[src/rtl/jetson_spi_slave_if.sv]
// Command strobe, reply FIFO push port and status bundle between the Jetson SPI
// slave and the peripheral dispatcher / reply arbiter.
interface jetson_spi_slave_if #(
    parameter int FIFO_AW = 3
);
    logic             cmd_valid;
    logic [3:0]       cmd_id;
    logic [27:0]      cmd_data;
    logic             rsp_valid;
    logic             rsp_ready;
    logic [3:0]       rsp_id;
    logic [27:0]      rsp_data;
    logic [27:0]      idle_word;
    logic [FIFO_AW:0] rsp_level;
    logic             irq;
    logic             frame_err;

    modport slave (
        output cmd_valid, cmd_id, cmd_data, rsp_ready, rsp_level, irq, frame_err,
        input  rsp_valid, rsp_id, rsp_data, idle_word
    );

    modport master (
        input  cmd_valid, cmd_id, cmd_data, rsp_ready, rsp_level, irq, frame_err,
        output rsp_valid, rsp_id, rsp_data, idle_word
    );
endinterface

[src/rtl/jetson_spi_slave.sv]
// SPI mode-0 slave for the Jetson command link: 32-bit full-duplex frames, reply FIFO.
// Optional macro JLINK_CS_TIMEOUT_EN aborts a frame after TIMEOUT_CYCLES of sclk inactivity.
module jetson_spi_slave #(
    parameter int FIFO_AW        = 3,
    parameter int SYNC_STAGES    = 2,
    parameter int TIMEOUT_CYCLES = 4096
) (
    input  logic              clk,
    input  logic              rst_n,
    input  logic              spi_clk_i,
    input  logic              spi_mosi_i,
    input  logic              spi_cs_n_i,
    output logic              spi_miso_o,
    jetson_spi_slave_if.slave bus
);
    localparam int DEPTH = 1 << FIFO_AW;
    localparam logic [FIFO_AW:0]   FULL_LVL = (FIFO_AW + 1)'(DEPTH);
    localparam logic [FIFO_AW:0]   LVL_ONE  = (FIFO_AW + 1)'(1);
    localparam logic [FIFO_AW-1:0] PTR_ONE  = FIFO_AW'(1);

    if (SYNC_STAGES < 2 || TIMEOUT_CYCLES < 1) begin : g_cfg_check
        $error("jetson_spi_slave: SYNC_STAGES must be >= 2 and TIMEOUT_CYCLES >= 1");
    end

    typedef enum logic [1:0] {IDLE, SHIFT, DONE, WAIT_CS} state_e;

    // The cs_n chain resets low so a select already held low after reset
    // produces no falling edge: the link re-arms only after cs_n is seen high.
    logic [SYNC_STAGES:0]   sclk_q, csn_q;
    logic [SYNC_STAGES-1:0] mosi_q;
    logic sclk_rise, sclk_fall, cs_fall, cs_rise, mosi_s;

    always_ff @(posedge clk or negedge rst_n) begin
        if (!rst_n) begin
            sclk_q <= '0;
            csn_q  <= '0;
            mosi_q <= '0;
        end else begin
            sclk_q <= {sclk_q[SYNC_STAGES-1:0], spi_clk_i};
            csn_q  <= {csn_q[SYNC_STAGES-1:0], spi_cs_n_i};
            mosi_q <= {mosi_q[SYNC_STAGES-2:0], spi_mosi_i};
        end
    end

    assign sclk_rise =  sclk_q[SYNC_STAGES-1] & ~sclk_q[SYNC_STAGES];
    assign sclk_fall = ~sclk_q[SYNC_STAGES-1] &  sclk_q[SYNC_STAGES];
    assign cs_rise   =  csn_q[SYNC_STAGES-1]  & ~csn_q[SYNC_STAGES];
    assign cs_fall   = ~csn_q[SYNC_STAGES-1]  &  csn_q[SYNC_STAGES];
    assign mosi_s    =  mosi_q[SYNC_STAGES-1];

    state_e             state_q, state_d;
    logic [31:0]        tx_q, tx_d, rx_q, rx_d;
    logic [5:0]         cnt_q, cnt_d;
    logic               extra_q, extra_d, loaded_q, loaded_d;
    logic               commit, abort, timeout, push, pop;
    logic               cmd_valid_q, frame_err_q;
    logic [3:0]         cmd_id_q;
    logic [27:0]        cmd_data_q;
    logic [31:0]        mem_q [DEPTH];
    logic [FIFO_AW-1:0] wr_ptr_q, rd_ptr_q;
    logic [FIFO_AW:0]   level_q;

`ifdef JLINK_CS_TIMEOUT_EN
    localparam int TO_W = $clog2(TIMEOUT_CYCLES + 1);
    logic [TO_W-1:0] idle_cnt_q;

    always_ff @(posedge clk or negedge rst_n) begin
        if (!rst_n)
            idle_cnt_q <= '0;
        else if (state_q != SHIFT || sclk_rise || sclk_fall)
            idle_cnt_q <= '0;
        else if (idle_cnt_q != TO_W'(TIMEOUT_CYCLES))
            idle_cnt_q <= idle_cnt_q + TO_W'(1);
    end

    assign timeout = (state_q == SHIFT) && (idle_cnt_q == TO_W'(TIMEOUT_CYCLES));
`else
    assign timeout = 1'b0;
`endif

    always_comb begin
        state_d  = state_q;
        tx_d     = tx_q;
        rx_d     = rx_q;
        cnt_d    = cnt_q;
        extra_d  = extra_q;
        loaded_d = loaded_q;
        commit   = 1'b0;
        abort    = 1'b0;
        case (state_q)
            IDLE: begin
                if (cs_fall) begin
                    loaded_d = (level_q != '0);
                    tx_d     = loaded_d ? mem_q[rd_ptr_q] : {4'h0, bus.idle_word};
                    cnt_d    = '0;
                    extra_d  = 1'b0;
                    state_d  = SHIFT;
                end
            end
            SHIFT: begin
                if (cs_rise) begin
                    abort   = 1'b1;
                    state_d = IDLE;
                end else if (sclk_rise) begin
                    rx_d  = {rx_q[30:0], mosi_s};
                    cnt_d = cnt_q + 6'd1;
                    if (cnt_q == 6'd31) state_d = DONE;
                end else if (sclk_fall) begin
                    tx_d = {tx_q[30:0], 1'b0};
                end else if (timeout) begin
                    abort   = 1'b1;
                    state_d = WAIT_CS;
                end
            end
            DONE: begin
                if (sclk_rise) extra_d = 1'b1;
                if (cs_rise) begin
                    commit  = ~extra_q;
                    abort   =  extra_q;
                    state_d = IDLE;
                end
            end
            WAIT_CS: begin
                if (csn_q[SYNC_STAGES-1]) state_d = IDLE;
            end
            default: state_d = IDLE;
        endcase
    end

    assign push = bus.rsp_valid && bus.rsp_ready;
    assign pop  = commit && loaded_q;

    always_ff @(posedge clk or negedge rst_n) begin
        if (!rst_n) begin
            state_q     <= IDLE;
            cnt_q       <= '0;
            extra_q     <= 1'b0;
            loaded_q    <= 1'b0;
            cmd_valid_q <= 1'b0;
            cmd_id_q    <= '0;
            cmd_data_q  <= '0;
            frame_err_q <= 1'b0;
            wr_ptr_q    <= '0;
            rd_ptr_q    <= '0;
            level_q     <= '0;
        end else begin
            state_q     <= state_d;
            cnt_q       <= cnt_d;
            extra_q     <= extra_d;
            loaded_q    <= loaded_d;
            frame_err_q <= abort;
            cmd_valid_q <= commit && (rx_q[31:28] != 4'h0);
            if (commit && (rx_q[31:28] != 4'h0)) begin
                cmd_id_q   <= rx_q[31:28];
                cmd_data_q <= rx_q[27:0];
            end
            if (push) wr_ptr_q <= wr_ptr_q + PTR_ONE;
            if (pop)  rd_ptr_q <= rd_ptr_q + PTR_ONE;
            case ({push, pop})
                2'b10:   level_q <= level_q + LVL_ONE;
                2'b01:   level_q <= level_q - LVL_ONE;
                default: level_q <= level_q;
            endcase
        end
    end

    always_ff @(posedge clk) begin
        tx_q <= tx_d;
        rx_q <= rx_d;
        if (push) mem_q[wr_ptr_q] <= {bus.rsp_id, bus.rsp_data};
    end

    // miso is only meaningful while shifting; tx_q[31] is the bit on the wire.
    assign spi_miso_o    = (state_q == SHIFT) && tx_q[31];
    assign bus.cmd_valid = cmd_valid_q;
    assign bus.cmd_id    = cmd_id_q;
    assign bus.cmd_data  = cmd_data_q;
    assign bus.frame_err = frame_err_q;
    assign bus.rsp_level = level_q;
    assign bus.irq       = (level_q != '0);
    assign bus.rsp_ready = (level_q != FULL_LVL);
endmodule

[src/flat_wrapper.sv]
// flat-port wrapper written by rule: the top's interface ports become plain ports
module jetson_spi_slave_flat 
#(
    parameter int FIFO_AW        = 3,
    parameter int SYNC_STAGES    = 2,
    parameter int TIMEOUT_CYCLES = 4096
)
  (clk, rst_n, spi_clk_i, spi_mosi_i, spi_cs_n_i, spi_miso_o, bus_cmd_valid, bus_cmd_id, bus_cmd_data, bus_rsp_ready, bus_rsp_level, bus_irq, bus_frame_err, bus_rsp_valid, bus_rsp_id, bus_rsp_data, bus_idle_word);
  jetson_spi_slave_if #(.FIFO_AW(FIFO_AW)) bus_i ();
  input  logic clk;
  input  logic rst_n;
  input  logic spi_clk_i;
  input  logic spi_mosi_i;
  input  logic spi_cs_n_i;
  output logic spi_miso_o;
  output wire logic [$bits(bus_i.cmd_valid)-1:0] bus_cmd_valid;
  output wire logic [$bits(bus_i.cmd_id)-1:0] bus_cmd_id;
  output wire logic [$bits(bus_i.cmd_data)-1:0] bus_cmd_data;
  output wire logic [$bits(bus_i.rsp_ready)-1:0] bus_rsp_ready;
  output wire logic [$bits(bus_i.rsp_level)-1:0] bus_rsp_level;
  output wire logic [$bits(bus_i.irq)-1:0] bus_irq;
  output wire logic [$bits(bus_i.frame_err)-1:0] bus_frame_err;
  input wire logic [$bits(bus_i.rsp_valid)-1:0] bus_rsp_valid;
  input wire logic [$bits(bus_i.rsp_id)-1:0] bus_rsp_id;
  input wire logic [$bits(bus_i.rsp_data)-1:0] bus_rsp_data;
  input wire logic [$bits(bus_i.idle_word)-1:0] bus_idle_word;
  assign bus_cmd_valid = bus_i.cmd_valid;
  assign bus_cmd_id = bus_i.cmd_id;
  assign bus_cmd_data = bus_i.cmd_data;
  assign bus_rsp_ready = bus_i.rsp_ready;
  assign bus_rsp_level = bus_i.rsp_level;
  assign bus_irq = bus_i.irq;
  assign bus_frame_err = bus_i.frame_err;
  assign bus_i.rsp_valid = bus_rsp_valid;
  assign bus_i.rsp_id = bus_rsp_id;
  assign bus_i.rsp_data = bus_rsp_data;
  assign bus_i.idle_word = bus_idle_word;
  jetson_spi_slave #(.FIFO_AW(FIFO_AW), .SYNC_STAGES(SYNC_STAGES), .TIMEOUT_CYCLES(TIMEOUT_CYCLES)) u_core (.clk(clk), .rst_n(rst_n), .spi_clk_i(spi_clk_i), .spi_mosi_i(spi_mosi_i), .spi_cs_n_i(spi_cs_n_i), .spi_miso_o(spi_miso_o), .bus(bus_i));
endmodule
[config.mk]
export PLATFORM = asap7
export DESIGN_NAME = jetson_spi_slave_flat
export DESIGN_NICKNAME = d
export VERILOG_FILES = /design/src/rtl/jetson_spi_slave_if.sv /design/src/rtl/jetson_spi_slave.sv /design/src/flat_wrapper.sv
export SDC_FILE = /design/constraint.sdc
export NUM_CORES = 1
export LEC_CHECK = 0
export BUFFER_PORTS_ARGS = -buffer_cell BUFx2_ASAP7_75t_R
export CORE_MARGIN = 1
export CORE_UTILIZATION = 55
export CORNER = BC
export DETAILED_ROUTE_END_ITERATION = 8
export GPL_TIMING_DRIVEN = 0
export PLACE_DENSITY = 0.78
export SYNTH_ARGS = -nofsm -noshare
export SYNTH_HDL_FRONTEND = slang
export SYNTH_SLANG_ARGS = --single-unit
export TNS_END_PERCENT = 30
[constraint.sdc]
# times in ps, capacitances in fF
create_clock -name clk -period 230 [get_ports clk]
set_clock_uncertainty 10 [all_clocks]
set_input_delay 34.5 -clock clk [delete_from_list [all_inputs] [get_ports clk]]
set_output_delay 34.5 -clock clk [all_outputs]
set_load 0.5 [all_outputs]
==> flow_summary_export.csv, run 1 <==
group,metric,value,unit
logic_synthesis,synthDominantCellAreaShare,0.366,
routing,routed_wirelength,6.01,mm
run,drv_cap,0,
routing,routed-wl-m3,2.86,mm
die,dieArea,554,µm²
worst_setup_path,regToRegStartpoint,"u_core.bus.rsp_level[2]$_DFFE_PN0P_",
worst_setup_path,reg2reg_depth,8,
cts,tritoncts_clock_tree,"done",
timing,post-route-min-period,241,ps
timing,fin_tns_setup,-415,ps
grt,first_pass_grt_wire_length,8.95,mm
placement,place_ws,-14.4,ps
worst_setup_path,arrival,296,ps
routing,route.m4.wl,799,µm
worst_setup_path,master_of_the_slowest_instance_on_the_critical_path,"DFFASRHQNx1_ASAP7_75t_R",
logic_synthesis,post-synth-top-count-cell,"DFFHQNx1_ASAP7_75t_R",
worst_setup_path,cp_slowest_stage_delay,52,ps
grt,grt.overflow.total,0,
worst_setup_path,cp.depth,8,
routing,drtAntennaViolNets,0,
die,die_height,23.5,µm
grt,first_global_vias,16100,
timing,drv_slew,0,
logic_synthesis,synth_top_cell_by_area,"DFFHQNx1_ASAP7_75t_R",
worst_setup_path,worst_ep_required_time,285,ps
logic_synthesis,synth.cell_area,255,µm²
grt,grt_max_degree,63,
timing,tightestPinTransition,214,ps
logic_synthesis,post_synth_most_frequent_cells,"DFFHQNx1_ASAP7_75t_R, NOR2x1_ASAP7_75t_R, AO21x1_ASAP7_75t_R",
grt,grt_usage,0.126,
final_layout,fin_cells,2409,
min_path,hold_start,"bus_rsp_data[26]",
final_layout,antennaDiodeCount,0,
power,vdd_ir_drop_max,19400,µV
worst_setup_path,startpoint,"u_core.bus.rsp_level[2]$_DFFE_PN0P_",
timing,finalWorstSetupSlack,-11.1,ps
status,status,"complete, but fails checks",
routing,routed_via_density,7.57,
logic_synthesis,postSynth.asyncResetShare,0.162,
routing,drt-wirelength-per-cell,2.50,µm
power,p_leak,0.186,µW
logic_synthesis,top_flip_flop_cell_by_instance_count_after_synthesis,"DFFHQNx1_ASAP7_75t_R",
cts,cts_num_sinks,382,
logic_synthesis,synthesis.instances,1885,
die,chipWidth,23.5,µm
timing,timing.final.crit_share,1.05,
worst_setup_path,timing.rr.end,"u_core.mem_q[2][18]$_DFFE_PP_",
timing,setup_repair_after_global_routing_missed_its_margin,"true",
final_layout,layout-drive-gt1-share,0.363,
die,core_area,458,µm²
placement,dpl.hpwl,4.16,mm
cts,cts.htree.levels,1,
routing,routed_via_count,18200,
worst_setup_path,critical_path.n_buffers_inverters,3,
routing,post-route-drc-count,0,
min_path,timing.hold.worst.class,"in -> reg",
worst_setup_path,worstSetupEndpoint,"u_core.mem_q[2][18]$_DFFE_PP_",
timing,timing.final.setup_violations,94,
final_layout,areaGrowthSynthToFinish,15.1,%
routing,drt_pass1_iterations,4,
timing,fmax,4.15,GHz
die,row_count,79,
logic_synthesis,synthTopCellsByArea,"DFFHQNx1_ASAP7_75t_R, DFFASRHQNx1_ASAP7_75t_R, NOR2x1_ASAP7_75t_R",
worst_setup_path,worstSetupEndpointType,"flop",
routing,drt_first_iter_violations,396,
cts,cts.clk_slew.worst_paths,15,ps
cts,number_of_buffers_created_by_cts,21,
placement,port_buffers,106,
cts,clock_tree.root_cell,"BUFx8_ASAP7_75t_R",
logic_synthesis,yosys_warnings,1,
worst_setup_path,crit_path_cell_trace,"NAND3x2, BUFx3, OA21x2, AND4x1, BUFx6f, BUFx12f, NOR2x1, AO21x2",
cts,cts_max_path_buffers,3,
die,io_pins,107,
worst_setup_path,crit_family,"buffers and inverters",
power,power-per-cell-area,38000,nW/µm²
placement,placer_congestion,0.599,
logic_synthesis,synth_area_per_cell,0.135,µm²
logic_synthesis,synth.yosys.seq_area_share,0.458,
timing,timing.final.hold_violations,0,
die,effective_utilization_at_floorplan,0.556,
worst_setup_path,criticalPathCategory,"reg -> reg",
worst_setup_path,worst-r2r-setup-slack,-11,ps
timing,slew_headroom,0.330,
cts,clk-insertion-delay-late,72,ps
logic_synthesis,postSynthRegisterBits,382,
final_layout,final_nets,2304,
routing,top_layer,"M6",
placement,post-place-cells,2210,
logic_synthesis,netlist-cell-type-count,38,
worst_setup_path,timing.critical_path.from_type,"flop",
status,violations,"setup timing",
routing,wl_m2,2.19,mm
worst_setup_path,critical_path.max_fanout,10,
cell families after synthesis:
family	after synthesis	synth area share
buffers and inverters	278	0.0822
AND/OR/NAND/NOR	654	0.227
AO/OA/AOI/OAI	562	0.227
XOR/XNOR	7	0.00440
flip-flops	382	0.458
other	1	0.000172
adder cells (fa/ha/maj)	1	0.000801
how the worst min path moves through the flow:
stage / endpoint / slack [ps] / cells past startpoint
global placement: u_core.mosi_q[1]$_DFF_PN0_ / 22 / 1
CTS: u_core.mem_q[6][1]$_DFFE_PP_ / 0.05 / 4
finish: u_core.mem_q[5][26]$_DFFE_PP_ / 1 / 4
floorplan: u_core.bus.cmd_data[0]$_DFFE_PN0P_ / 8 / 0
detailed placement: u_core.sclk_q[1]$_DFF_PN0_ / 22 / 1
global route: u_core.tx_q[4]$_DFFE_PP_ / 0.09 / 4
sequential cells by signal, summed over array words and instances, names as in the netlist, 2 cells and up:
register and cells:
u_core.sclk_q 3, u_core.cnt_q 6, u_core.mem_q 256, u_core.rd_ptr_q 3, u_core.csn_q 3, u_core.wr_ptr_q 3, u_core.state_q 2, u_core.bus.rsp_level 4
u_core.bus.cmd_data 28, u_core.mosi_q 2, u_core.bus.cmd_id 4, u_core.rx_q 32, u_core.tx_q 32
layout make-up:
cell class | instances | area [µm²]
Fill cell | 2236 | 165
Clock inverter | 6 | 0.569
Timing Repair Buffer | 269 | 20.2
Tap cell | 158 | 4.61
Inverter | 140 | 6.27
Multi-Input combinational cell | 1224 | 117
Tie cell | 62 | 2.71
Clock buffer | 31 | 8.60
Sequential cell | 382 | 117
Buffer | 137 | 16.1
per-layer routing:
layer,global-route usage,vias up
M1,-,6897
M3,0.251,1314
M4,0.0350,133
M5,0.0207,4
M2,0.311,9896
M7,0,-
M6,0,0
what timing repair did:
item | 4_1_cts | 5_1_grt
hold buffers | 121 | 9
setup endpoints to repair | 34 | 251
gates cloned | 0 | 2
hold endpoints to repair | 297 | 11
setup buffers | 12 | 19
resized for setup | 28 | 26
pin swaps | 4 | 3
metrics by stage:
stage | utilization | hold slack (ps) | total power (µW) | area [µm²]
6_report | 0.640 | 1.19 | 11100 | 293
5_1_grt | 0.640 | 0.0885 | 11400 | 293
4_1_cts | 0.632 | 0.0513 | 11000 | 290
3_5_place_dp | 0.589 | 22.0 | 9000 | 270
3_3_place_gp | 0.589 | 21.6 | 8950 | 270
2_1_floorplan | - | 7.60 | 8540 | 258
where the power goes:
part           internal (µW)  switching [µW]  leakage [µW]
registers               4240             779        0.0543
clock network           1080             910       0.00901
logic                   2460            1680         0.123
worst reg2reg max path: stages, from the launching register on:
cell,delay (ps)
DFFASRHQNx1_ASAP7_75t_R,52
NAND3x2_ASAP7_75t_R,22
BUFx3_ASAP7_75t_R,20
OA21x2_ASAP7_75t_R,24
AND4x1_ASAP7_75t_R,27
BUFx6f_ASAP7_75t_R,18
BUFx12f_ASAP7_75t_R,33
NOR2x1_ASAP7_75t_R,13
AO21x2_ASAP7_75t_R,18
cell usage in the layout (no fill, tap or decap), types with 23 or more instances in the layout:
cell type and count:
AOI22x1_ASAP7_75t_R 30, DFFASRHQNx1_ASAP7_75t_R 62, INVx1_ASAP7_75t_R 132, NAND2x1_ASAP7_75t_R 163, NOR2x1_ASAP7_75t_R 245, OA21x2_ASAP7_75t_R 90
BUFx6f_ASAP7_75t_R 23, OA211x2_ASAP7_75t_R 78, TIEHIx1_ASAP7_75t_R 62, BUFx2_ASAP7_75t_R 289, AOI21x1_ASAP7_75t_R 36, AND3x1_ASAP7_75t_R 85
AO21x2_ASAP7_75t_R 104, AO21x1_ASAP7_75t_R 204, OR3x1_ASAP7_75t_R 62, DFFHQNx1_ASAP7_75t_R 320, AND2x2_ASAP7_75t_R 74, BUFx3_ASAP7_75t_R 60
Power figures use the tool's default switching activity.
==> inputs of run 2 (changes only) <==
--- a/config.mk
+++ b/config.mk
@@ -11,6 +11,7 @@
 export CORNER = BC
 export DETAILED_ROUTE_END_ITERATION = 8
 export GPL_TIMING_DRIVEN = 0
+export HOLD_SLACK_MARGIN = 3.0
 export PLACE_DENSITY = 0.78
 export SYNTH_ARGS = -nofsm -noshare
 export SYNTH_HDL_FRONTEND = slang
==> run 2 against run 1 <==
Net effect:
- the run still ends with setup timing unresolved
- sequential share of layout area is 0.17 points lower
- first-iteration DRC count up 1.5%
- count of clock-buffer cells in the layout stayed put
- clock power hardly changed
- maximum frequency grew 0.32%
- cell count is 0.79% higher
- largest power group unchanged
- highest routed layer unchanged
==> flow_summary_export.csv, run 2 (synthesized netlist as in run 1, its figures left out) <==
group,metric,value,unit
status,status,"complete, but fails checks",
status,violations,"setup timing",
worst_setup_path,timing.critical_path.from_type,"flop",
power,cell_internal_pwr,7770,µW
final_layout,final_nets,2323,
die,core_area,458,µm²
power,combPwrFrac,0.371,
power,vdd_ir_drop_max,19500,µV
power,power-per-cell-area,37800,nW/µm²
cts,clock_tree.root_cell,"BUFx8_ASAP7_75t_R",
worst_setup_path,worst_ep_required_time,285,ps
timing,whs,3.47,ps
cts,number_of_buffers_created_by_cts,21,
worst_setup_path,regToRegStartpoint,"u_core.bus.rsp_level[0]$_DFFE_PN0P_",
die,io_pins,107,
power,power_switching,3360,µW
worst_setup_path,timing.rr.end,"u_core.mem_q[2][17]$_DFFE_PP_",
die,effective_utilization_at_floorplan,0.556,
cts,cts.clk_slew.worst_paths,14,ps
final_layout,layout_commonest_cell,"DFFHQNx1_ASAP7_75t_R",
timing,timing.final.hold_violations,0,
power,power.share.switching,0.302,
final_layout,largest_register_ffs,256,
grt,grt_usage,0.127,
timing,timing.final.crit_share,1.04,
routing,routed_via_count,18300,
timing,post-route-min-period,240,ps
power,power_frac_seq,0.451,
timing,fmax,4.16,GHz
worst_setup_path,critical_path.max_fanout,10,
placement,place_ws,-14.4,ps
routing,routed_via_density,7.53,
routing,post-route-drc-count,0,
routing,routed_wirelength,6.01,mm
power,p_leak,0.187,µW
routing,drtAntennaViolNets,0,
run,drv_cap,0,
placement,dpl.hpwl,4.16,mm
grt,first_global_vias,16400,
grt,first_pass_grt_wire_length,9.02,mm
worst_setup_path,criticalPathCategory,"reg -> reg",
routing,drt_first_iter_violations,402,
timing,timing.final.setup_violations,92,
worst_setup_path,crit_path_cell_trace,"NAND3x2, BUFx3, OA21x2, AND4x1, BUFx6f, BUFx12f, NOR2x1, AO21x2",
worst_setup_path,reg2reg_depth,8,
routing,drt-wirelength-per-cell,2.48,µm
cts,tritoncts_clock_tree,"done",
grt,grt.overflow.total,0,
final_layout,layout-drive-gt1-share,0.368,
cts,clk-insertion-delay-late,72,ps
placement,placer_congestion,0.599,
worst_setup_path,crit_family,"buffers and inverters",
placement,port_buffers,106,
final_layout,fin_cells,2428,
timing,setup_repair_after_global_routing_missed_its_margin,"true",
final_layout,antennaDiodeCount,0,
timing,tightestPinTransition,216,ps
cts,cts_num_sinks,382,
placement,post-place-cells,2210,
cts,cts_max_path_buffers,3,
grt,grt_max_degree,63,
timing,slew_headroom,0.325,
timing,drv_slew,0,
timing,finalWorstSetupSlack,-10.3,ps
worst_setup_path,master_of_the_slowest_instance_on_the_critical_path,"DFFASRHQNx1_ASAP7_75t_R",
min_path,timing.hold.worst.class,"in -> async",
die,row_count,79,
die,die_height,23.5,µm
final_layout,registers.top_by_ff_count,"u_core.mem_q",
final_layout,areaGrowthSynthToFinish,15.6,%
die,chipWidth,23.5,µm
worst_setup_path,worst-r2r-setup-slack,-10,ps
final_layout,reg_top3,"u_core.mem_q: 256 flops, u_core.rx_q: 32 flops, u_core.tx_q: 32 flops",
worst_setup_path,cp_slowest_stage_delay,51,ps
cts,cts.htree.levels,1,
routing,drt_pass1_iterations,4,
worst_setup_path,arrival,296,ps
final_layout,layout.cells.most_common_list,"DFFHQNx1_ASAP7_75t_R, BUFx2_ASAP7_75t_R, NOR2x1_ASAP7_75t_R",
die,dieArea,554,µm²
power,clockPowerShare,0.178,
worst_setup_path,critical_path.n_buffers_inverters,3,
worst_setup_path,worstSetupEndpointType,"flop",
==> run 2: cell count changes in the layout (fill, tap and decap cells not counted) <==
cell and delta:
BUFx2_ASAP7_75t_R +24, BUFx6f_ASAP7_75t_R -1, BUFx3_ASAP7_75t_R -4
==> run 2: per-layer routing <==
layer	track usage	share of wire	wire length, µm	vias to the layer above
M1	-	-	-	6936
M4	0.0344	0.13	799	128
M6	0	0.00050	3	0
M2	0.312	0.36	2190	9904
M7	0	0	0	-
M5	0.0200	0.024	146	4
M3	0.254	0.48	2870	1305
==> run 2: how the worst max path moves through the flow <==
stage                                         from                             endpoint  slack [ps]  depth (start not counted)
2_1_floorplan        u_core.state_q[1]$_DFFE_PN0P_  u_core.bus.rsp_level[2]$_DFFE_PN0P_           2                          7
3_3_place_gp         u_core.state_q[1]$_DFFE_PN0P_  u_core.bus.rsp_level[2]$_DFFE_PN0P_         -11                          7
3_5_place_dp         u_core.state_q[1]$_DFFE_PN0P_  u_core.bus.rsp_level[2]$_DFFE_PN0P_         -14                          7
4_1_cts        u_core.bus.rsp_level[1]$_DFFE_PN0P_                              bus_irq         -10                          5
5_1_grt        u_core.bus.rsp_level[2]$_DFFE_PN0P_                              bus_irq         -14                          5
6_report       u_core.bus.rsp_level[0]$_DFFE_PN0P_        u_core.mem_q[2][17]$_DFFE_PP_         -10                          8
==> run 2: layout make-up <==
type,instances,area (µm²)
inverters,140,6.27
tie cells,62,2.71
repair buffers,288,21.5
flip-flops and latches,382,117
clock buffers,31,8.60
multi-input cells,1224,117
plain buffers,137,16.1
clock inverters,6,0.569
fillers,2226,164
well taps,158,4.61
==> run 2: stage by stage <==
stage	TNS, ps	area, µm²	power [µW]	utilization
4_1_cts	-181	292	11000	0.637
2_1_floorplan	0	258	8540	-
6_report	-372	295	11100	0.643
3_3_place_gp	-51.6	270	8950	0.589
3_5_place_dp	-77.3	270	9000	0.589
5_1_grt	-1072	295	11400	0.643
==> run 2: power by group through the flow <==
stage	combinational, µW	clock [µW]	sequential (µW)
final	4130	1990	5020
after global routing	4290	2050	5070
after CTS	4040	1990	5020
after detailed placement	3900	0	5100
after global placement	3860	0	5090
after floorplan	3510	0	5030
==> run 2: timing repair <==
| action | 4_1_cts | 5_1_grt |
|---|---|---|
| hold buffers | 152 | 1 |
| endpoints found under the setup margin | 34 | 251 |
| pin swaps | 4 | 3 |
| gates resized for setup | 28 | 23 |
| setup buffers | 12 | 16 |
| hold endpoints to repair | 337 | 2 |
| cloned | 0 | 1 |
==> run 2: worst reg2reg max path, stage delays in order (launching register included) <==
cell                     delay, ps
DFFASRHQNx1_ASAP7_75t_R         51
NAND3x2_ASAP7_75t_R             22
BUFx3_ASAP7_75t_R               20
OA21x2_ASAP7_75t_R              23
AND4x1_ASAP7_75t_R              27
BUFx6f_ASAP7_75t_R              18
BUFx12f_ASAP7_75t_R             34
NOR2x1_ASAP7_75t_R              13
AO21x2_ASAP7_75t_R              18
